The PDK used here is IHP SG13G2 with a modified .lib file: the timing, capacitance and power values were changed, while the .lef, .gds and wire RC files are unchanged. All results below are for the modified .lib, and differ from what the original PDK gives.

## src/rtl/stage4_mem_access.sv

```systemverilog
// Memory-access pipeline stage: turns an execute-stage op into at most one
// data-memory transaction and presents the result to writeback.
module stage4_mem_access (
    input  logic        clk,
    input  logic        rst_n,
    input  logic        ex_valid,
    input  logic [31:0] alu_result,
    input  logic [31:0] store_data,
    input  logic        mem_read,
    input  logic        mem_write,
    input  logic [2:0]  func3,
    input  logic [4:0]  rd,
    input  logic        reg_write,
    output logic        ex_ready,
    output logic        dmem_req,
    output logic        dmem_we,
    output logic [31:0] dmem_addr,
    output logic [3:0]  dmem_be,
    output logic [31:0] dmem_wdata,
    input  logic        dmem_ack,
    input  logic [31:0] dmem_rdata,
    output logic        wb_valid,
    input  logic        wb_ready,
    output logic [31:0] wb_data,
    output logic [4:0]  wb_rd,
    output logic        wb_reg_write,
    output logic        wb_err
);

    typedef enum logic [1:0] {
        IDLE     = 2'd0,
        MEM_WAIT = 2'd1,
        DONE     = 2'd2
    } state_t;

    state_t      state_q, state_d;
    logic        dmem_req_q, dmem_req_d;
    logic        dmem_we_q, dmem_we_d;
    logic [31:0] dmem_addr_q, dmem_addr_d;
    logic [3:0]  dmem_be_q, dmem_be_d;
    logic [31:0] dmem_wdata_q, dmem_wdata_d;
    logic        wb_valid_q, wb_valid_d;
    logic [31:0] wb_data_q, wb_data_d;
    logic [4:0]  wb_rd_q, wb_rd_d;
    logic        wb_reg_write_q, wb_reg_write_d;
    logic        wb_err_q, wb_err_d;
    logic [2:0]  func3_q, func3_d;
    logic [1:0]  addr_lo_q, addr_lo_d;
    logic        ex_ready_s;
    logic        accept_s;

    // Misalignment, unsupported sizes and contradictory read+write requests.
    function automatic logic is_illegal(input logic rd_f, input logic wr_f,
                                        input logic [2:0] f3, input logic [1:0] a);
        logic bad;
        bad = 1'b0;
        if (rd_f && wr_f) begin
            bad = 1'b1;
        end else begin
            case (f3)
                3'b000:  bad = 1'b0;
                3'b001:  bad = a[0];
                3'b010:  bad = (a != 2'b00);
                3'b100:  bad = wr_f;
                3'b101:  bad = wr_f | a[0];
                default: bad = 1'b1;
            endcase
        end
        return bad;
    endfunction

    function automatic logic [3:0] store_be(input logic [2:0] f3, input logic [1:0] a);
        logic [3:0] be;
        case (f3)
            3'b000:  be = 4'b0001 << a;
            3'b001:  be = a[1] ? 4'b1100 : 4'b0011;
            default: be = 4'b1111;
        endcase
        return be;
    endfunction

    function automatic logic [31:0] store_wdata(input logic [2:0] f3, input logic [31:0] sd);
        logic [31:0] w;
        case (f3)
            3'b000:  w = {4{sd[7:0]}};
            3'b001:  w = {2{sd[15:0]}};
            default: w = sd;
        endcase
        return w;
    endfunction

    function automatic logic [31:0] load_extend(input logic [2:0] f3, input logic [1:0] a,
                                                input logic [31:0] rdata);
        logic [7:0]  b;
        logic [15:0] h;
        logic [31:0] r;
        case (a)
            2'b00:   b = rdata[7:0];
            2'b01:   b = rdata[15:8];
            2'b10:   b = rdata[23:16];
            default: b = rdata[31:24];
        endcase
        h = a[1] ? rdata[31:16] : rdata[15:0];
        case (f3)
            3'b000:  r = {{24{b[7]}}, b};
            3'b001:  r = {{16{h[15]}}, h};
            3'b100:  r = {24'd0, b};
            3'b101:  r = {16'd0, h};
            default: r = rdata;
        endcase
        return r;
    endfunction

    assign ex_ready_s = (state_q == IDLE) || ((state_q == DONE) && wb_ready);
    assign accept_s   = ex_valid && ex_ready_s;

    // Next-state and next-output computation; a new op accepted in DONE overrides the return to IDLE.
    always_comb begin
        state_d        = state_q;
        dmem_req_d     = dmem_req_q;
        dmem_we_d      = dmem_we_q;
        dmem_addr_d    = dmem_addr_q;
        dmem_be_d      = dmem_be_q;
        dmem_wdata_d   = dmem_wdata_q;
        wb_valid_d     = wb_valid_q;
        wb_data_d      = wb_data_q;
        wb_rd_d        = wb_rd_q;
        wb_reg_write_d = wb_reg_write_q;
        wb_err_d       = wb_err_q;
        func3_d        = func3_q;
        addr_lo_d      = addr_lo_q;

        case (state_q)
            IDLE: begin
                state_d = IDLE;
            end
            MEM_WAIT: begin
                if (dmem_ack) begin
                    state_d    = DONE;
                    dmem_req_d = 1'b0;
                    wb_valid_d = 1'b1;
                    if (!dmem_we_q) begin
                        wb_data_d = load_extend(func3_q, addr_lo_q, dmem_rdata);
                    end else begin
                        wb_data_d = wb_data_q;
                    end
                end else begin
                    state_d = MEM_WAIT;
                end
            end
            DONE: begin
                if (wb_ready) begin
                    state_d    = IDLE;
                    wb_valid_d = 1'b0;
                end else begin
                    state_d = DONE;
                end
            end
            default: begin
                state_d    = IDLE;
                dmem_req_d = 1'b0;
                wb_valid_d = 1'b0;
            end
        endcase

        if (accept_s) begin
            func3_d   = func3;
            addr_lo_d = alu_result[1:0];
            wb_rd_d   = rd;
            wb_data_d = alu_result;
            if (!mem_read && !mem_write) begin
                state_d        = DONE;
                wb_valid_d     = 1'b1;
                wb_reg_write_d = reg_write;
                wb_err_d       = 1'b0;
            end else if (is_illegal(mem_read, mem_write, func3, alu_result[1:0])) begin
                state_d        = DONE;
                wb_valid_d     = 1'b1;
                wb_reg_write_d = 1'b0;
                wb_err_d       = 1'b1;
            end else begin
                state_d        = MEM_WAIT;
                wb_valid_d     = 1'b0;
                wb_reg_write_d = mem_read & reg_write;
                wb_err_d       = 1'b0;
                dmem_req_d     = 1'b1;
                dmem_we_d      = mem_write;
                dmem_addr_d    = {alu_result[31:2], 2'b00};
                dmem_be_d      = mem_write ? store_be(func3, alu_result[1:0]) : 4'b1111;
                dmem_wdata_d   = mem_write ? store_wdata(func3, store_data) : 32'd0;
            end
        end else begin
            func3_d = func3_q;
        end
    end

    // State and output registers; reset abandons any outstanding access.
    always_ff @(posedge clk or negedge rst_n) begin
        if (!rst_n) begin
            state_q        <= IDLE;
            dmem_req_q     <= 1'b0;
            dmem_we_q      <= 1'b0;
            dmem_addr_q    <= 32'd0;
            dmem_be_q      <= 4'd0;
            dmem_wdata_q   <= 32'd0;
            wb_valid_q     <= 1'b0;
            wb_data_q      <= 32'd0;
            wb_rd_q        <= 5'd0;
            wb_reg_write_q <= 1'b0;
            wb_err_q       <= 1'b0;
            func3_q        <= 3'd0;
            addr_lo_q      <= 2'd0;
        end else begin
            state_q        <= state_d;
            dmem_req_q     <= dmem_req_d;
            dmem_we_q      <= dmem_we_d;
            dmem_addr_q    <= dmem_addr_d;
            dmem_be_q      <= dmem_be_d;
            dmem_wdata_q   <= dmem_wdata_d;
            wb_valid_q     <= wb_valid_d;
            wb_data_q      <= wb_data_d;
            wb_rd_q        <= wb_rd_d;
            wb_reg_write_q <= wb_reg_write_d;
            wb_err_q       <= wb_err_d;
            func3_q        <= func3_d;
            addr_lo_q      <= addr_lo_d;
        end
    end

    assign ex_ready     = ex_ready_s;
    assign dmem_req     = dmem_req_q;
    assign dmem_we      = dmem_we_q;
    assign dmem_addr    = dmem_addr_q;
    assign dmem_be      = dmem_be_q;
    assign dmem_wdata   = dmem_wdata_q;
    assign wb_valid     = wb_valid_q;
    assign wb_data      = wb_data_q;
    assign wb_rd        = wb_rd_q;
    assign wb_reg_write = wb_reg_write_q;
    assign wb_err       = wb_err_q;

endmodule

```

## config.mk

```make
export PLATFORM = ihp-sg13g2
export DESIGN_NAME = stage4_mem_access
export DESIGN_NICKNAME = d
export VERILOG_FILES = /design/src/rtl/stage4_mem_access.sv
export SDC_FILE = /design/constraint.sdc
export NUM_CORES = 1
export LEC_CHECK = 0
export ABC_CLOCK_PERIOD_IN_PS = 1000
export BUFFER_PORTS_ARGS = -buffer_cell sg13g2_buf_2
export CAP_MARGIN = 20
export CELL_PAD_IN_SITES_DETAIL_PLACEMENT = 1
export CELL_PAD_IN_SITES_GLOBAL_PLACEMENT = 2
export CORE_MARGIN = 20
export CORE_UTILIZATION = 30
export CTS_CLUSTER_DIAMETER = 80
export DETAILED_ROUTE_END_ITERATION = 8
export GPL_TIMING_DRIVEN = 0
export LIB_FILES = /design/modified/sg13g2_stdcell_typ_1p20V_25C.lib
export PLACE_DENSITY = 0.88
export SLEW_MARGIN = 20
export SYNTH_ARGS = -nofsm -noshare
export SYNTH_HDL_FRONTEND = slang
export SYNTH_SLANG_ARGS = --single-unit
export TNS_END_PERCENT = 1
```

## constraint.sdc

```tcl
create_clock -name clk -period 1 [get_ports clk]
set_clock_uncertainty 0.05 [all_clocks]
set_input_delay 0.05 -clock clk [delete_from_list [all_inputs] [get_ports clk]]
set_output_delay 0.05 -clock clk [all_outputs]
set_load 0.02 [all_outputs]
```

## ihp-sg13g2_excerpts/config.mk

```make
# Excerpt of ihp-sg13g2/config.mk
# The design's config.mk overrides what is set with ?=.
export DONT_USE_CELLS += \
sg13g2_lgcp_1 \
sg13g2_sighold \
sg13g2_slgcp_1 \
sg13g2_dfrbp_2
export IO_PLACER_V ?= Metal2
export IO_PLACER_H ?= Metal3
export MIN_ROUTING_LAYER    ?= Metal2
export MAX_ROUTING_LAYER    ?= Metal5
```

## ihp-sg13g2_excerpts/tech.lef

```lef
# Excerpt of ihp-sg13g2/lef/sg13g2_tech.lef
LAYER Metal1
  TYPE ROUTING ;
  DIRECTION HORIZONTAL ;
  PITCH 0.42 ;
  WIDTH 0.16 ;
END Metal1
LAYER Metal2
  TYPE ROUTING ;
  DIRECTION VERTICAL ;
  PITCH 0.48 ;
  WIDTH 0.20 ;
END Metal2
LAYER Metal3
  TYPE ROUTING ;
  DIRECTION HORIZONTAL ;
  PITCH 0.42 ;
  WIDTH 0.20 ;
END Metal3
LAYER Metal4
  TYPE ROUTING ;
  DIRECTION VERTICAL ;
  PITCH 0.48 ;
  WIDTH 0.20 ;
END Metal4
LAYER Metal5
  TYPE ROUTING ;
  DIRECTION HORIZONTAL ;
  PITCH 0.42 ;
  WIDTH 0.20 ;
END Metal5
# Excerpt of ihp-sg13g2/lef/sg13g2_stdcell.lef
SITE CoreSite
  CLASS CORE ;
  SIZE 0.48 BY 3.78 ;
END CoreSite
```

## ihp-sg13g2_excerpts/setRC.tcl

```tcl
# Excerpt of ihp-sg13g2/setRC.tcl
# kohm/um and pF/um, for estimates until the routed wires are extracted.
set_layer_rc -layer Metal2 -resistance 2.53519E-03 -capacitance 1.69121E-04
set_layer_rc -layer Metal3 -resistance 1.54329E-03 -capacitance 1.82832E-04
set_layer_rc -layer Metal4 -resistance 6.31424E-04 -capacitance 1.66454E-04
set_layer_rc -layer Metal5 -resistance 6.84051E-04 -capacitance 8.57431E-05
set_wire_rc -signal -resistance 2.07259E-03 -capacitance 1.73072E-04
set_wire_rc -clock -resistance 2.48603E-03 -capacitance 1.44812E-04
```

## ihp-sg13g2_excerpts/modified/cells.lib

```liberty
/* modified .lib (not the original values) */
/* An excerpt, not the whole library; the values are the modified ones that the flow read. It holds,
   for a selection of cell families, the type with the most instances after synthesis of the first
   run. It also covers part of the worst setup path after synthesis of the first run. Some of that
   path's arcs have their delay table, with only the index points near the path's slews and loads.
   The other tables are samples, cut to their first index points. Other cells, attributes and tables
   are omitted. */
/* /design/modified/sg13g2_stdcell_typ_1p20V_25C.lib (modified) */
library (sg13g2_stdcell_typ_1p20V_25C) {
  delay_model : table_lookup;
  capacitive_load_unit (1,pf);
  leakage_power_unit : "1pW";
  time_unit : "1ns";
  voltage_unit : "1V";
  nom_voltage : 1.2;
  power_lut_template (POWER_7x7ds1) {
    variable_1 : input_transition_time;
    variable_2 : total_output_net_capacitance;
  }
  lu_table_template (TIMING_DELAY_7x7ds1) {
    variable_1 : input_net_transition;
    variable_2 : total_output_net_capacitance;
  }
  power_lut_template (passive_POWER_7x1ds1) {
    variable_1 : input_transition_time;
  }
  cell (sg13g2_a221oi_1) {
    area : 14.5152;
    cell_leakage_power : 113.656;
    pin (Y) {
      direction : "output";
      function : "!((A1*A2)+(B1*B2)+C1)";
      timing () {
        related_pin : "A1";
        timing_sense : negative_unate;
        timing_type : combinational;
        cell_rise (TIMING_DELAY_7x7ds1) {
          index_1 ("0.0186, 0.0966");
          index_2 ("0.001, 0.0234");
          values ( \
            "0.085432, 0.24588", \
            "0.10811, 0.27024" \
          );
        }
      }
    }
    pin (A1) {
      direction : "input";
      capacitance : 0.0034412;
    }
    pin (A2) {
      direction : "input";
      capacitance : 0.00348287;
    }
    pin (B1) {
      direction : "input";
      capacitance : 0.00339245;
    }
    pin (B2) {
      direction : "input";
      capacitance : 0.00350388;
    }
    pin (C1) {
      direction : "input";
      capacitance : 0.00331284;
    }
  }
  cell (sg13g2_and2_1) {
    area : 9.072;
    cell_leakage_power : 78.4377;
    pin (X) {
      direction : "output";
      function : "(A*B)";
      timing () {
        related_pin : "A";
        timing_sense : positive_unate;
        timing_type : combinational;
        cell_rise (TIMING_DELAY_7x7ds1) {
          index_1 ("0.0186, 0.0966, 0.174");
          index_2 ("0.001, 0.0234");
          values ( \
            "0.078894, 0.160748", \
            "0.1172, 0.200212", \
            "0.142337, 0.226332" \
          );
        }
      }
    }
    pin (A) {
      direction : "input";
      capacitance : 0.00244086;
    }
    pin (B) {
      direction : "input";
      capacitance : 0.00243468;
    }
  }
  cell (sg13g2_buf_1) {
    area : 7.2576;
    cell_leakage_power : 89.3568;
    pin (X) {
      direction : "output";
      function : "A";
    }
    pin (A) {
      direction : "input";
      capacitance : 0.00208232;
    }
  }
  cell (sg13g2_buf_2) {
    area : 9.072;
    pin (X) {
      direction : "output";
      function : "A";
      timing () {
        related_pin : "A";
        timing_sense : positive_unate;
        timing_type : combinational;
        cell_fall (TIMING_DELAY_7x7ds1) {
          index_1 ("0.0186, 0.0966, 0.174");
          index_2 ("0.001, 0.0468");
          values ( \
            "0.0512801, 0.102957", \
            "0.0817561, 0.134525", \
            "0.101793, 0.156162" \
          );
        }
      }
    }
    pin (A) {
      direction : "input";
      capacitance : 0.00240972;
    }
  }
  cell (sg13g2_buf_4) {
    area : 14.5152;
    pin (X) {
      direction : "output";
      function : "A";
      timing () {
        related_pin : "A";
        timing_sense : positive_unate;
        timing_type : combinational;
        cell_fall (TIMING_DELAY_7x7ds1) {
          index_1 ("0.0186, 0.0966");
          index_2 ("0.001, 0.0936");
          values ( \
            "0.0524535, 0.106383", \
            "0.0838699, 0.138646" \
          );
        }
      }
    }
    pin (A) {
      direction : "input";
      capacitance : 0.00340598;
    }
  }
  cell (sg13g2_dfrbpq_1) {
    area : 48.9888;
    cell_leakage_power : 321.625;
    pin (Q) {
      direction : "output";
      function : "IQ";
      timing () {
        related_pin : "CLK";
        timing_sense : non_unate;
        timing_type : rising_edge;
        cell_fall (TIMING_DELAY_7x7ds1) {
          index_1 ("0.0186, 0.0966");
          index_2 ("0.001, 0.0234");
          values ( \
            "0.166628, 0.225847", \
            "0.207246, 0.266601" \
          );
        }
      }
    }
    pin (CLK) {
      direction : "input";
      capacitance : 0.00354519;
      internal_power () {
        rise_power (passive_POWER_7x1ds1) {
          index_1 ("0.0186, 0.0966");
          values ( \
            "0.0144713, 0.0139653" \
          );
        }
      }
    }
    pin (D) {
      direction : "input";
      capacitance : 0.00181711;
    }
    pin (RESET_B) {
      direction : "input";
      capacitance : 0.00651092;
    }
    ff (IQ,IQN) {
      clear : "RESET_B'";
      clocked_on : "CLK";
      next_state : "D";
    }
  }
  cell (sg13g2_inv_1) {
    area : 5.4432;
    cell_leakage_power : 52.9227;
    pin (Y) {
      direction : "output";
      function : "!(A)";
      timing () {
        related_pin : "A";
        timing_sense : negative_unate;
        timing_type : combinational;
        cell_rise (TIMING_DELAY_7x7ds1) {
          index_1 ("0.0186, 0.0966");
          index_2 ("0.001, 0.0234, 0.039");
          values ( \
            "0.0310527, 0.128194, 0.193487", \
            "0.0601484, 0.192342, 0.260236" \
          );
        }
      }
    }
    pin (A) {
      direction : "input";
      capacitance : 0.00260938;
    }
  }
  cell (sg13g2_mux2_1) {
    area : 18.144;
    cell_leakage_power : 167.511;
    pin (X) {
      direction : "output";
      function : "(!S*A0)+(S*A1)";
      timing () {
        related_pin : "A0";
        timing_sense : positive_unate;
        timing_type : combinational;
        cell_rise (TIMING_DELAY_7x7ds1) {
          index_1 ("0.0186, 0.0966");
          index_2 ("0.001, 0.0234, 0.039");
          values ( \
            "0.0629876, 0.119291, 0.154682", \
            "0.0913016, 0.14787, 0.183338" \
          );
        }
      }
      internal_power () {
        related_pin : "S";
        rise_power (POWER_7x7ds1) {
          index_1 ("0.0186, 0.0966, 0.174");
          index_2 ("0.001, 0.0234, 0.039");
          values ( \
            "0.0117998, 0.0122946, 0.0123303", \
            "0.0116811, 0.0121507, 0.0122267", \
            "0.0116405, 0.0120181, 0.0120982" \
          );
        }
      }
    }
    pin (A0) {
      direction : "input";
      capacitance : 0.00250249;
    }
    pin (A1) {
      direction : "input";
      capacitance : 0.00259615;
    }
    pin (S) {
      direction : "input";
      capacitance : 0.00454528;
    }
  }
  cell (sg13g2_nand2_1) {
    area : 7.2576;
    cell_leakage_power : 47.1224;
    pin (Y) {
      direction : "output";
      function : "!(A*B)";
      timing () {
        related_pin : "B";
        timing_sense : negative_unate;
        timing_type : combinational;
        cell_fall (TIMING_DELAY_7x7ds1) {
          index_1 ("0.0966, 0.174");
          index_2 ("0.001, 0.0234");
          values ( \
            "0.0519341, 0.143602", \
            "0.0643549, 0.170832" \
          );
        }
      }
    }
    pin (A) {
      direction : "input";
      capacitance : 0.0026262;
    }
    pin (B) {
      direction : "input";
      capacitance : 0.00271009;
    }
  }
  cell (sg13g2_nor2b_1) {
    area : 9.072;
    cell_leakage_power : 109.417;
    pin (Y) {
      direction : "output";
      function : "!(A+!B_N)";
    }
    pin (A) {
      direction : "input";
      capacitance : 0.00321583;
    }
    pin (B_N) {
      direction : "input";
      capacitance : 0.00249252;
    }
  }
  cell (sg13g2_nor2b_2) {
    area : 12.7008;
    pin (Y) {
      direction : "output";
      function : "!(A+!B_N)";
      timing () {
        related_pin : "A";
        timing_sense : negative_unate;
        timing_type : combinational;
        cell_rise (TIMING_DELAY_7x7ds1) {
          index_1 ("0.0186, 0.0966, 0.174");
          index_2 ("0.001, 0.0468");
          values ( \
            "0.0310291, 0.168587", \
            "0.0518184, 0.204265", \
            "0.0623202, 0.23818" \
          );
        }
      }
    }
    pin (A) {
      direction : "input";
      capacitance : 0.00623882;
    }
    pin (B_N) {
      direction : "input";
      capacitance : 0.00294852;
    }
  }
  cell (sg13g2_o21ai_1) {
    area : 9.072;
    cell_leakage_power : 58.2544;
    pin (Y) {
      direction : "output";
      function : "!((A1+A2)*B1)";
      timing () {
        related_pin : "A1";
        timing_sense : negative_unate;
        timing_type : combinational;
        cell_rise (TIMING_DELAY_7x7ds1) {
          index_1 ("0.0186, 0.0966");
          index_2 ("0.001, 0.0234");
          values ( \
            "0.0534732, 0.178902", \
            "0.0762786, 0.204826" \
          );
        }
      }
      internal_power () {
        related_pin : "B1";
        rise_power (POWER_7x7ds1) {
          index_1 ("0.0186, 0.0966, 0.174");
          index_2 ("0.001, 0.0234");
          values ( \
            "0.00327967, 0.00427422", \
            "0.00298266, 0.00381714", \
            "0.0032698, 0.003537" \
          );
        }
      }
    }
    pin (A1) {
      direction : "input";
      capacitance : 0.0034727;
    }
    pin (A2) {
      direction : "input";
      capacitance : 0.00344082;
    }
    pin (B1) {
      direction : "input";
      capacitance : 0.00330592;
    }
  }
  cell (sg13g2_or3_1) {
    area : 12.7008;
    cell_leakage_power : 85.3461;
    pin (X) {
      direction : "output";
      function : "(A+B+C)";
      timing () {
        related_pin : "B";
        timing_sense : positive_unate;
        timing_type : combinational;
        cell_fall (TIMING_DELAY_7x7ds1) {
          index_1 ("0.0186, 0.0966");
          index_2 ("0.001, 0.0234");
          values ( \
            "0.152447, 0.241682", \
            "0.185964, 0.275517" \
          );
        }
      }
    }
    pin (A) {
      direction : "input";
      capacitance : 0.00298336;
    }
    pin (B) {
      direction : "input";
      capacitance : 0.00290677;
    }
    pin (C) {
      direction : "input";
      capacitance : 0.00276354;
    }
  }
  cell (sg13g2_tielo) {
    area : 7.2576;
    cell_leakage_power : 26.6101;
    pin (L_LO) {
      direction : "output";
      function : "0";
    }
  }
  cell (sg13g2_xor2_1) {
    area : 14.5152;
    cell_leakage_power : 146.005;
    pin (X) {
      direction : "output";
      function : "(A^B)";
      timing () {
        related_pin : "A";
        timing_sense : non_unate;
        timing_type : combinational;
        cell_rise (TIMING_DELAY_7x7ds1) {
          index_1 ("0.0186, 0.0966");
          index_2 ("0.001, 0.0234");
          values ( \
            "0.0481555, 0.156347", \
            "0.0716185, 0.183489" \
          );
        }
      }
    }
    pin (A) {
      direction : "input";
      capacitance : 0.00677942;
    }
    pin (B) {
      direction : "input";
      capacitance : 0.00606002;
    }
  }
}
```

# results with the modified .lib
== Word level (Yosys, flattened, before mapping) ==
Cells that the tools add are included.
W data, S select, Z words.
Storage, ports and cells
  word-level logic and storage cells: 87
  input port bits: 112
  output and inout bits: 111
  register bits after elaboration: 115
Cells by class
  bitwise operators: 4
  reduce and logical (&&, ||, !) cells: 18
  shift operators: 1
  equal/unequal tests: 15
  multiplexer cells: 36
Operators with widths (count)
  $mux W32: 5
  $pmux W32 S4: 1
  $pmux W32 S2: 1
  $pmux W8 S3: 1
  $mux W16: 1
  $mux W1: 15
  $eq A3 B3 Y1 const B: 4
  $mux W2: 5
  $reduce_and A3 Y1: 3
  $mux W4: 2
  $pmux W4 S2: 1
  $eq A3 B1 Y1 const B: 2
  $logic_not A3 Y1: 2
  $ne A3 B3 Y1 const B: 2
  $reduce_bool A2 Y1: 3
  $pmux W1 S5: 1
  $eq A2 B1 Y1 const B: 2
  $eq A2 B2 Y1 const B: 2
  $logic_and A1 B1 Y1: 4
  $logic_not A2 Y1: 2
  $pmux W2 S2: 1
  $shl A1 B2 Y4 const A: 1
  $eq A3 B2 Y1 const B: 1
  $pmux W1 S3: 1
  other kinds (9): 11

== Logic depth before layout (Yosys ltp) ==
Gate-level depths: netlist of the first run.
  depth after elaboration: 8
  depth in mapped cells: 9
  depth with buffers taken out: 4

== Least setup slack after synthesis of the first run ==
Ideal clock, no wire load.
  path kind: flip-flop to flip-flop
  from: register state_q[0]
  to: register dmem_wdata_q[24], in the netlist dmem_wdata[24]
  required time: 0.815 ns
  path slack: -0.027 ns
  stages on the path, launching flop included: 9
  period minus slack after synthesis: 1.027 ns
  setup time: 0.135 ns
  arrival time: 0.842 ns
  buffers on the path: 4
  path through: dfrbpq_1 -> buf_4 -> nor2b_2 -> nand2_1 -> buf_4 -> or3_1 -> buf_2 -> buf_4 -> o21ai_1
Between the ends
  word-level cells in the longest chain between the ends: 5
  elaborated cells on any way between the ends: 6
  classes of those cells: 1 x eq/ne; 5 x reduce/logical
Ends and longest elaborated chain
  start, declared: RTL line 36  | state_t state_q, state_d;
  start signal, assigned: RTL line 214  | state_q <= state_d;
  $eq A2 B2 Y1: RTL line 114  | assign ex_ready_s = (state_q == IDLE) || ((state_q == DONE) && wb_ready);
  $logic_and A1 B1 Y1: RTL line 114
  $logic_or A1 B1 Y1 (*): RTL line 114
  $logic_and A1 B1 Y1 (*): RTL line 115  | assign accept_s = ex_valid && ex_ready_s;
  $reduce_and A3 Y1 (no line) (*)
  end signal, assigned: RTL line 219  | dmem_wdata_q <= dmem_wdata_d;
  end, declared: RTL line 41  | logic [31:0] dmem_wdata_q, dmem_wdata_d;
Mark *: on every way between the ends. The rest lies on a longest branch, timed or not.
A chain may end at the register's enable or synchronous reset.

== Final worst setup path of the first run ==
  from: register func3_q[0]
  to: register wb_data_q[17], in the netlist wb_data[17]
Between the ends
  word-level cells in the longest chain between the ends: 6
  elaborated cells on any way between the ends: 9
  classes of those cells: 3 x eq/ne; 5 x mux; 1 x reduce/logical
Ends and longest elaborated chain
  start, declared: RTL line 47  | logic [2:0] func3_q, func3_d;
  start signal, assigned: RTL line 225  | func3_q <= func3_d;
  $eq A3 B3 Y1, or another cell as far along: RTL line 104  | case (f3)
  $pmux W32 S4 (*): RTL line 104
  $mux W32 (*): RTL line 142  | if (!dmem_we_q) begin
  $mux W32 (*): RTL line 138  | if (dmem_ack) begin
  $mux W32 (*): RTL line 133  | case (state_q)
  $mux W32 (*): RTL line 166  | if (accept_s) begin
  end signal, assigned: RTL line 221  | wb_data_q <= wb_data_d;
  end, declared: RTL line 43  | logic [31:0] wb_data_q, wb_data_d;
Mark *: on every way between the ends. The rest lies on a longest branch, timed or not. The select of a mux whose other input is x is not followed.

== Use of the excerpt's cells after synthesis of the first run ==
Cells by type
  dfrbpq_1: count 115, area of all instances 5633.7 sq um
  o21ai_1: count 99, area of all instances 898.1 sq um
  mux2_1: count 47, area of all instances 852.8 sq um
  inv_1: count 47, area of all instances 255.8 sq um
  a221oi_1: count 41, area of all instances 595.1 sq um
  nor2b_1: count 39, area of all instances 353.8 sq um
  buf_1: count 29, area of all instances 210.5 sq um
  and2_1: count 22, area of all instances 199.6 sq um
  nand2_1: count 21, area of all instances 152.4 sq um
  buf_2: count 15, area of all instances 136.1 sq um
  buf_4: count 12, area of all instances 174.2 sq um
  or3_1: count 4, area of all instances 50.8 sq um
  xor2_1: count 1, area of all instances 14.5 sq um
  nor2b_2: count 1, area of all instances 12.7 sq um
  tielo: count 1, area of all instances 7.3 sq um
  other types (13): count 130, area of all instances 1275.3 sq um
  all cells: count 624, area of all instances 10822.6 sq um

== Worst setup path after synthesis of the first run, arc by arc ==
Ideal clock, no wire load.
Launch
  path kind: flip-flop to flip-flop
  clock arrival at the launching flip-flop: 0.0000 ns
Arc by arc
  dfrbpq_1: arc CLK -> Q, edges rise -> fall, slew at the input 0.0000 ns, load 0.0033 pF, arc delay 0.1629 ns, arrival at the output 0.1629 ns
  buf_4: arc A -> X, edges fall -> fall, slew at the input 0.0227 ns, load 0.0273 pF, arc delay 0.0694 ns, arrival at the output 0.2324 ns
  nor2b_2: arc A -> Y, edges fall -> rise, slew at the input 0.0299 ns, load 0.0225 pF, arc delay 0.0998 ns, arrival at the output 0.3321 ns
  nand2_1: arc B -> Y, edges rise -> fall, slew at the input 0.1116 ns, load 0.0033 pF, arc delay 0.0639 ns, arrival at the output 0.3960 ns
  buf_4: arc A -> X, edges fall -> fall, slew at the input 0.0362 ns, load 0.0178 pF, arc delay 0.0694 ns, arrival at the output 0.4654 ns
  or3_1: arc B -> X, edges fall -> fall, slew at the input 0.0245 ns, load 0.0024 pF, arc delay 0.1604 ns, arrival at the output 0.6259 ns
  buf_2: arc A -> X, edges fall -> fall, slew at the input 0.0388 ns, load 0.0165 pF, arc delay 0.0768 ns, arrival at the output 0.7027 ns
  buf_4: arc A -> X, edges fall -> fall, slew at the input 0.0326 ns, load 0.0338 pF, arc delay 0.0772 ns, arrival at the output 0.7799 ns
  o21ai_1: arc A1 -> Y, edges fall -> rise, slew at the input 0.0341 ns, load 0.0018 pF, arc delay 0.0625 ns, arrival at the output 0.8424 ns
End of the path
  arrival time: 0.8424 ns
  required time: 0.8155 ns
  path slack: -0.0270 ns

# results with the modified .lib
==> results.yml, run 1 <==
outcome:
  status: "finished with violations"
  violations: "fanout limit, setup timing"
worst_setup_path:
  reg2reg_slack_ns: -0.15
  cp_max_fo: 5
  critPathLaunchType: "register"
  crit_type: "register to register"
  cp.buffers_inverters: 2
  path_cells: "nor2b_2 > and3_1 > buf_8 > buf_2 > nor3_2 > a221oi_1"
  max_stage_delay_ns: 0.25
  end_kind: "register"
  crit_family: "simple AND/OR/NAND/NOR gates"
  critPathArrivalTime_ns: 1.23
  required_ns: 1.08
  slowest_stage: "dfrbpq_2"
die:
  core_mm2: 0.0351
  chipWidth_um: 230
  io_pins: 223
  dieArea_mm2: 0.0529
  placementRows: 49
  tapCellCount: 0
  die-height_um: 230
  initial_core_util_pct: 30.8
clocking:
  clk_pin_slew_ns: 0.02
  clk_latency_ns: 0.30
  cts_max_level: 5
  clockBufferDepth: 3
  clock-sinks: 115
  cts_tree: "done"
  cts_root_buffer: "buf_8"
  cts_buffers: 49
yosys:
  synthCells: 624
  ys_ff_latch: 115
  synth_area_per_cell_um2: 17.3
  synth.distinct_cells: 28
  seq_area_frac_synth_pct: 52.1
  syn_area_mm2: 0.0108
  synth_largest_area_cell: "dfrbpq_1"
  ys.warnings.count: 1
  netlist_top_cells_count: "dfrbpq_1, o21ai_1, inv_1, mux2_1, a221oi_1"
  synth_area_leaders: "dfrbpq_1, o21ai_1, mux2_1"
  synth_top_cell_area_share_pct: 52.1
  yosysMostFrequentCell: "dfrbpq_1"
  synth_ff_type: "dfrbpq_1"
pwr:
  power.internal_mw: 19.1
  power_frac_seq_pct: 43.9
  power_density_mw_per_mm2: 1330
  pwr-share-clk_pct: 33.5
  leakage_nw: 615
  ir_worst_vdd_mv: 15.1
  combPwrFrac_pct: 22.6
  switching_share_pct: 21.2
  power_mw: 24.3
  power.net_switching_mw: 5.16
timing:
  layout_min_cycle_time_ns: 1.15
  final-setup-viol-count: 104
  fanout_violations: 1
  tightest_slew_ns: 0.377
  slew_headroom_pct: 85.0
  holdWs_ns: 0.0130
  hold_viol_final: 0
  maxSlewViolCount: 0
  post-route-period-util_pct: 115
  rsz0062_at_grt: "true"
  fin_ws_ns: -0.146
  max_freq_ghz: 0.872
finish:
  final_area_mm2: 0.0182
  antenna_cells: 0
  instances_no_fill: 1101
  layout.nets: 1202
  final_layout_size_suffix_gt1_share_pct: 36.3
  syn_to_final_growth_pct: 68.4
worst_hold_path:
  hold_class: "input pin to register"
routing:
  drc: 0
  routedWlPerCell_um: 38.3
  wirelength_um: 42200
  routed_via_density: 6.20
  final_antenna_net_count: 0
  firstDrtPassIters: 4
  vias: 6830
  first_iter_violations: 350
global_routing:
  antenna_found_initial: 0
  grt_util_all_layers_pct: 10.2
  grt_overflow_total: 0
  grt_pass1_wl_um: 59200
  first_global_vias: 7163
  grt_max_degree: 17
placed_design:
  port_buffers: 215
  placed_cells: 904
  dpl.hpwl_um: 29300
  routabilityCongestion: 0.578
  dpl_cell_area_mm2: 0.0133
job:
  cap_violations: 0
## area by class of cell
cell class | instances | area, um2
Fill cell | 2268 | 16900
Sequential cell | 115 | 5640
Timing Repair Buffer | 415 | 5120
Multi-Input combinational cell | 401 | 4460
Clock buffer | 62 | 1690
Buffer | 59 | 1030
Inverter | 47 | 269
Tie cell | 2 | 14.5
## routing by layer
layer	part of all wire [%]	wire length [um]	track usage (%)	vias to the layer above
Metal5	0.014	6	0	-
Metal4	3.7	1580	0.426	2
Metal3	43	18100	15.9	213
Metal2	53	22500	25.7	3383
Metal1	-	-	-	3232
## flip-flops by register name, indices dropped and copies added, names as in the netlist
signal / flops
func3_q: 3
dmem_be: 4
dmem_we: 1
wb_reg_write: 1
wb_data: 32
dmem_addr: 30
wb_rd: 5
wb_valid: 1
state_q: 2
wb_err: 1
addr_lo_q: 2
dmem_wdata: 32
dmem_req: 1
## through the flow
step,utilization (%),setup WS (ns),setup TNS [ns]
after global placement,36.6,-0.943,-115.10
after detailed placement,37.9,-0.801,-58.92
after floorplan,-,-0.0109,-0.251
after global routing,51.9,-0.207,-14.44
final,51.9,-0.146,-8.68
after CTS,50.4,-0.166,-9.50
## placed cells by master, fill, tap and decap left out
master / n
buf_2: 233
dfrbpq_1: 111
o21ai_1: 99
dlygate4sd3_1: 94
buf_1: 78
buf_8: 71
mux2_1: 47
inv_1: 46
a221oi_1: 41
nor2b_1: 37
buf_16: 35
nor2_1: 34
a21oi_1: 32
buf_4: 25
and2_1: 21
nand2_1: 15
nor3_2: 15
a21o_1: 14
a22oi_1: 7
nand2_2: 6
nor3_1: 6
nand2b_1: 5
or3_1: 4
and3_1: 4
dfrbpq_2: 4
nor2b_2: 3
nor2_2: 3
nand3_1: 2
tielo: 2
nand2b_2: 1
nor4_2: 1
xor2_1: 1
nand3b_1: 1
inv_8: 1
and2_2: 1
a21oi_2: 1
## tightest hold or removal path, cell delays in order
cell and delay (ns):
buf_2 0.06, a221oi_1 0.13, a221oi_1 0.08
## final timing paths
path | startpoint | end | depth (start not counted)
max | func3_q[0]$_DFFE_PN0P_ | wb_data[17]$_DFFE_PN0P_ | 6
min | dmem_rdata[22] | wb_data[6]$_DFFE_PN0P_ | 3
max reg2reg | func3_q[0]$_DFFE_PN0P_ | wb_data[17]$_DFFE_PN0P_ | 6
min reg2reg | wb_reg_write$_DFFE_PN0P_ | wb_reg_write$_DFFE_PN0P_ | 2
max in group asynchronous | rst_n | dmem_wdata[28]$_DFFE_PN0P_ | 5
min in group asynchronous | rst_n | wb_data[29]$_DFFE_PN0P_ | 3
## cell families (layout without fill, tap and decap cells)
family,after synthesis,after routing,share of synthesized area [%]
AOI/OAI and AO/OA,194,194,18.9
xor gates and xnor gates,1,1,0.134
buffers and inverters,107,583,8.05
DFF,115,115,52.1
muxes,47,47,7.88
other,1,2,0.0671
and+or+nand+nor,159,159,12.9
## repair_timing
item                                    4_1_cts  5_1_grt
resized for setup                           150       46
endpoints found under the setup margin      115      114
setup buffers                                23       23
hold buffers                                 94        0
hold endpoints to repair                    109        0
pin swaps                                    43       28
## power groups by stage
stage	sequential (mW)	combinational (mW)	clock, mW
finish	10.7	5.48	8.13
global route	10.8	5.81	8.42
CTS	10.6	5.21	8.11
detailed placement	10.6	4.38	0
global placement	10.6	4.20	0
floorplan	11.2	1.79	0
Note: power is estimated with default switching activity, not from simulation.
==> run 2: changes to the inputs <==
--- a/config.mk
+++ b/config.mk
@@ -5,16 +5,17 @@
 export SDC_FILE = /design/constraint.sdc
 export NUM_CORES = 1
 export LEC_CHECK = 0
+export ABC_AREA = 1
 export ABC_CLOCK_PERIOD_IN_PS = 1000
 export BUFFER_PORTS_ARGS = -buffer_cell sg13g2_buf_2
 export CAP_MARGIN = 20
 export CELL_PAD_IN_SITES_DETAIL_PLACEMENT = 1
 export CELL_PAD_IN_SITES_GLOBAL_PLACEMENT = 2
 export CORE_MARGIN = 20
-export CORE_UTILIZATION = 30
+export CORE_UTILIZATION = 29
 export CTS_CLUSTER_DIAMETER = 80
 export DETAILED_ROUTE_END_ITERATION = 8
-export GPL_TIMING_DRIVEN = 0
+export GPL_TIMING_DRIVEN = 1
 export LIB_FILES = /design/modified/sg13g2_stdcell_typ_1p20V_25C.lib
 export PLACE_DENSITY = 0.88
 export SLEW_MARGIN = 20
# results with the modified .lib
==> results.yml, run 2 <==
worst_setup_path:
  path_cells: "nand2b_1 > nand3_1 > nor2b_2 > buf_1 > nor2b_2 > buf_2 > buf_16 > buf_2 > nand2_2 > nand2_2"
  critPathLaunchType: "register"
  max_stage_delay_ns: 0.20
  crit_type: "register to register"
  reg2reg_slack_ns: -0.11
  slowest_stage: "dfrbpq_2"
  cp_max_fo: 8
  end_kind: "register"
  critPathArrivalTime_ns: 1.23
  required_ns: 1.12
yosys:
  synth.distinct_cells: 25
  synthCells: 736
  ys.warnings.count: 1
  seq_area_frac_synth_pct: 51.6
  synth_area_per_cell_um2: 14.8
  netlist_top_cells_count: "nand2_1, dfrbpq_1, a21oi_1"
  yosysMostFrequentCell: "nand2_1"
  synth_top_cell_area_share_pct: 51.6
  synth_largest_area_cell: "dfrbpq_1"
  synth_ff_type: "dfrbpq_1"
  syn_area_mm2: 0.0109
  synth_area_leaders: "dfrbpq_1, nand2_1, a21oi_1"
  ys_ff_latch: 115
worst_hold_path:
  hold_class: "input pin to register"
timing:
  maxSlewViolCount: 0
  rsz0062_at_grt: "true"
  fanout_violations: 1
  post-route-period-util_pct: 111
  tns_ns: -5.85
  hold_viol_final: 0
  layout_min_cycle_time_ns: 1.11
  fin_ws_ns: -0.108
  max_freq_ghz: 0.903
  final-setup-viol-count: 100
  slew_headroom_pct: 91.1
  tightest_slew_ns: 0.224
die:
  placementRows: 50
  io_pins: 223
  chipWidth_um: 234
  initial_core_util_pct: 29.9
  dieArea_mm2: 0.0548
  core_mm2: 0.0366
  die-height_um: 234
  tapCellCount: 0
pwr:
  power.net_switching_mw: 5.20
  power_frac_seq_pct: 45.4
  power_density_mw_per_mm2: 1310
  leakage_nw: 639
  power.internal_mw: 18.7
  power_mw: 23.9
  combPwrFrac_pct: 21.0
  switching_share_pct: 21.7
  ir_worst_vdd_mv: 23.3
  pwr-share-clk_pct: 33.6
finish:
  final_area_mm2: 0.0183
  layout_common_cells: "buf_2, nand2_1, nand2_2"
  n_fill_cell: 2460
  final_common_cell: "buf_2"
  antenna_cells: 0
  layout.nets: 1333
  final_layout_size_suffix_gt1_share_pct: 39.8
  syn_to_final_growth_pct: 67.8
routing:
  route.metal4.wl_um: 571
  top_layer: "Metal4"
  drc: 0
  first_iter_violations: 355
  wirelength_um: 40900
  final_antenna_net_count: 0
  routedWlPerCell_um: 33.2
  routed-wl-metal3_um: 17400
  routed_via_density: 5.54
  vias: 6823
  firstDrtPassIters: 4
  wl_metal2_um: 22900
outcome:
  violations: "fanout limit, setup timing"
  status: "finished with violations"
placed_design:
  port_buffers: 220
  dpl_cell_area_mm2: 0.0138
  routabilityCongestion: 0.588
  dpl.hpwl_um: 28900
job:
  cap_violations: 0
clocking:
  clock-sinks: 115
  cts_tree: "done"
  clk_latency_ns: 0.29
  cts_buffers: 49
  clockBufferDepth: 3
  cts_max_level: 5
  clk_pin_slew_ns: 0.02
  cts_root_buffer: "buf_8"
global_routing:
  first_global_vias: 7362
  grt_util_all_layers_pct: 9.78
  grt_overflow_total: 0
  grt_pass1_wl_um: 59300
  antenna_found_initial: 0
  grt_max_degree: 17
-- run 2: kinds of logic (layout without fill, tap and decap cells) --
kind of cell    after synthesis  after routing  share of synthesized area, %
compound gates              155            155                          14.0
buf+inv                      87            582                          6.80
flops                       115            115                          51.6
mux                           8              8                          1.33
other cells                   1              2                        0.0665
simple gates                370            370                          26.2
-- run 2: through the flow --
step | util [%] | hold WS [ns] | setup WS (ns) | cells
detailed placement | 37.9 | 0.159 | -0.0939 | 1059
CTS | 49.1 | 0.00365 | -0.0546 | 1232
global placement | 37.9 | 0.156 | -0.0442 | 1059
finish | 50.1 | 0.0133 | -0.108 | 1232
global route | 50.1 | 0.0243 | -0.184 | 1232
floorplan | - | 0.0969 | 0.00608 | 737
-- run 2: worst max-delay path: cells and delay by family (launching register included) --
family                 cells  cell delay [ns]
DFF                        1             0.20
and+or+nand+nor            6             0.42
buffers and inverters      4             0.31
-- run 2: final timing paths --
path,start,to,cells past startpoint
max,state_q[1]$_DFF_PN0_,dmem_wdata[26]$_DFFE_PN0P_,10
min,alu_result[0],addr_lo_q[0]$_DFFE_PN0P_,5
max reg2reg,state_q[1]$_DFF_PN0_,dmem_wdata[26]$_DFFE_PN0P_,10
min reg2reg,dmem_addr[28]$_DFFE_PN0P_,dmem_addr[28]$_DFFE_PN0P_,2
max in group asynchronous,rst_n,dmem_wdata[17]$_DFFE_PN0P_,3
min in group asynchronous,rst_n,dmem_addr[31]$_DFFE_PN0P_,2
-- run 2: layout make-up --
cell class / count / area [um2] / area share [%]
repair buffers: 481 / 5770 / 31.5
multi-input cells: 533 / 4970 / 27.1
tie cells: 2 / 14.5 / 0.0792
inverters: 39 / 232 / 1.27
flip-flops and latches: 115 / 5640 / 30.8
clock buffers: 62 / 1690 / 9.24
-- run 2: what timing repair did --
| item | in CTS | in global routing |
|---|---|---|
| hold endpoints to repair | 108 | 0 |
| setup buffers | 12 | 2 |
| setup endpoints to repair | 103 | 108 |
| hold buffers | 99 | 0 |
| pin swaps | 3 | 17 |
| gates resized for setup | 108 | 76 |
-- run 2: routing by layer --
layer | global-route usage [%] | up-vias
Metal1 | - | 3486
Metal2 | 25.3 | 3232
Metal3 | 14.9 | 105
Metal4 | 0.112 | 0
Metal5 | 0 | -
-- run 2: power groups by stage --
stage / registers (mW) / clock network [mW] / logic, mW
after floorplan: 11.4 / 0 / 1.52
after global placement: 10.8 / 0 / 4.15
after detailed placement: 10.8 / 0 / 4.24
after CTS: 10.8 / 8.05 / 4.81
after global routing: 11.0 / 8.39 / 5.37
final: 10.9 / 8.05 / 5.01
==> run 3: changes to the inputs <==
--- a/config.mk
+++ b/config.mk
@@ -5,14 +5,12 @@
 export SDC_FILE = /design/constraint.sdc
 export NUM_CORES = 1
 export LEC_CHECK = 0
-export ABC_AREA = 1
 export ABC_CLOCK_PERIOD_IN_PS = 1000
 export BUFFER_PORTS_ARGS = -buffer_cell sg13g2_buf_2
 export CAP_MARGIN = 20
 export CELL_PAD_IN_SITES_DETAIL_PLACEMENT = 1
 export CELL_PAD_IN_SITES_GLOBAL_PLACEMENT = 2
-export CORE_MARGIN = 20
-export CORE_UTILIZATION = 29
+export CORE_UTILIZATION = 30
 export CTS_CLUSTER_DIAMETER = 80
 export DETAILED_ROUTE_END_ITERATION = 8
 export GPL_TIMING_DRIVEN = 1
# results with the modified .lib
==> results.yml, run 3 (synthesis results as in run 1) <==
timing:
  final-setup-viol-count: 56
  max_freq_ghz: 0.909
  layout_min_cycle_time_ns: 1.10
  hold_viol_final: 0
  holdWs_ns: 0.0249
  slew_headroom_pct: 92.0
  post-route-period-util_pct: 110
  maxSlewViolCount: 0
  fanout_violations: 1
  tightest_slew_ns: 0.200
  fin_ws_ns: -0.0999
  rsz0062_at_grt: "true"
outcome:
  violations: "fanout limit, setup timing"
  status: "finished with violations"
finish:
  antenna_cells: 0
  layout.nets: 1209
  syn_to_final_growth_pct: 61.1
  layout_common_cells: "buf_2, dfrbpq_1, o21ai_1"
  n_fill_cell: 2322
  final_layout_size_suffix_gt1_share_pct: 35.6
  final_area_mm2: 0.0174
  final_common_cell: "buf_2"
die:
  initial_core_util_pct: 30.8
  die-height_um: 225
  dieArea_mm2: 0.0506
  chipWidth_um: 225
  placementRows: 49
  core_mm2: 0.0351
  io_pins: 223
  tapCellCount: 0
global_routing:
  first_global_vias: 6928
  antenna_found_initial: 0
  grt_pass1_wl_um: 54400
  grt_util_all_layers_pct: 9.58
  grt_overflow_total: 0
  grt_max_degree: 17
routing:
  final_antenna_net_count: 0
  route.metal4.wl_um: 1180
  wirelength_um: 37600
  vias: 6512
  first_iter_violations: 382
  routed-wl-metal3_um: 16000
  drc: 0
  routedWlPerCell_um: 33.9
  routed_via_density: 5.88
  wl_metal2_um: 20400
  firstDrtPassIters: 5
placed_design:
  dpl_cell_area_mm2: 0.0137
  port_buffers: 220
  routabilityCongestion: 0.572
  dpl.hpwl_um: 27200
pwr:
  combPwrFrac_pct: 21.4
  power_density_mw_per_mm2: 1360
  switching_share_pct: 20.7
  power.net_switching_mw: 4.91
  power_mw: 23.8
  ir_worst_vdd_mv: 12.4
  power_frac_seq_pct: 44.9
  pwr-share-clk_pct: 33.7
  leakage_nw: 618
  power.internal_mw: 18.9
worst_setup_path:
  critPathLaunchType: "register"
  crit_family: "compound AO/OA/AOI/OAI gates"
  max_stage_delay_ns: 0.21
  critPathArrivalTime_ns: 1.17
  reg2reg_slack_ns: -0.1
  required_ns: 1.07
  r2r_cells: 5
  r2r-start: "addr_lo_q[1]$_DFFE_PN0P_"
  end_kind: "register"
  cp_max_fo: 5
  cp.buffers_inverters: 1
  r2r_end: "wb_data[26]$_DFFE_PN0P_"
  crit_type: "register to register"
  slowest_stage: "dfrbpq_2"
  path_cells: "mux2_1 > nand3_1 > a21o_2 > buf_2 > a221oi_1"
worst_hold_path:
  hp-start: "dmem_rdata[20]"
  hold_class: "input pin to register"
  whs_path_depth: 4
  hold-path-endpoint: "wb_data[4]$_DFFE_PN0P_"
clocking:
  cts_tree: "done"
  cts_buffers: 49
  cts_max_level: 5
  clockBufferDepth: 3
  cts_root_buffer: "buf_8"
  clock-sinks: 115
  clk_latency_ns: 0.29
  clk_pin_slew_ns: 0.02
job:
  cap_violations: 0
==> run 3: cell count changes in the layout (fill, tap and decap cells not counted), moves of 12 or more <==
cell,before,now
nand2_2,120,2
and2_1,0,20
nor2_1,15,34
nand2_1,152,19
mux2_1,8,47
inv_1,32,45
nand2b_1,43,6
nand3_1,21,2
nor2b_1,8,35
o21ai_1,55,99
buf_16,29,17
a221oi_1,19,41
a21oi_1,73,33
==> run 3: stage by stage <==
step           TNS, ns  utilization, %  worst slack [ns]  instances
2_1_floorplan   -0.251               -           -0.0109        625
3_3_place_gp     -2.79            38.9           -0.0716        929
3_5_place_dp     -5.80            38.9            -0.142        931
4_1_cts         -0.227            49.1           -0.0212       1100
5_1_grt          -4.35            49.7            -0.110       1108
6_report         -1.42            49.7           -0.0999       1108
==> run 3: final cells by class <==
class	instances	area, um2	share of cell area, %
tie	2	14.5	0.0832
clock buffer	62	1690	9.71
inverter	47	259	1.49
timing repair buffer	481	5420	31.1
multi-input combinational	401	4400	25.3
sequential	115	5640	32.4
==> run 3: repair_timing <==
action                                  in CTS  in global routing
cloned                                       0                  0
hold buffers                                95                  0
pin swaps                                   31                 38
resized for setup                           44                 29
hold endpoints to repair                   109                  0
setup buffers                               12                  8
endpoints found under the setup margin     102                102
==> run 3: per-layer routing <==
metal / vias up / track usage [%] / part of all wire [%]
Metal3: 156 / 14.5 / 43
Metal2: 3120 / 24.6 / 54
Metal5: - / 0 / 0
Metal1: 3236 / - / -
Metal4: 0 / 0.250 / 3.1
==> run 3: how the worst max path moves through the flow <==
stage | from | end | slack (ns) | cells past startpoint
final | addr_lo_q[1]$_DFFE_PN0P_ | wb_data[26]$_DFFE_PN0P_ | -0.1 | 5
after global routing | addr_lo_q[1]$_DFFE_PN0P_ | wb_data[23]$_DFFE_PN0P_ | -0.11 | 6
after CTS | state_q[0]$_DFF_PN0_ | dmem_addr[30]$_DFFE_PN0P_ | -0.02 | 7
after detailed placement | func3_q[1]$_DFFE_PN0P_ | wb_data[17]$_DFFE_PN0P_ | -0.14 | 7
after global placement | addr_lo_q[0]$_DFFE_PN0P_ | wb_data[28]$_DFFE_PN0P_ | -0.07 | 5
after floorplan | state_q[0]$_DFF_PN0_ | dmem_wdata[24]$_DFFE_PN0P_ | -0.01 | 8
==> run 3: worst register-to-register path, stage by stage, from the launching register on <==
cell and delay [ns]:
dfrbpq_2 0.21, mux2_1 0.14, nand3_1 0.11, a21o_2 0.20
buf_2 0.09, a221oi_1 0.14
==> run 3: power by group through the flow <==
stage                     sequential [mW]  combinational (mW)  clock [mW]
after floorplan                      11.2                1.79           0
after global placement               10.6                4.38           0
after detailed placement             10.7                4.46           0
after CTS                            10.7                4.93        8.01
after global routing                 10.8                5.40        8.31
final                                10.7                5.09        8.00
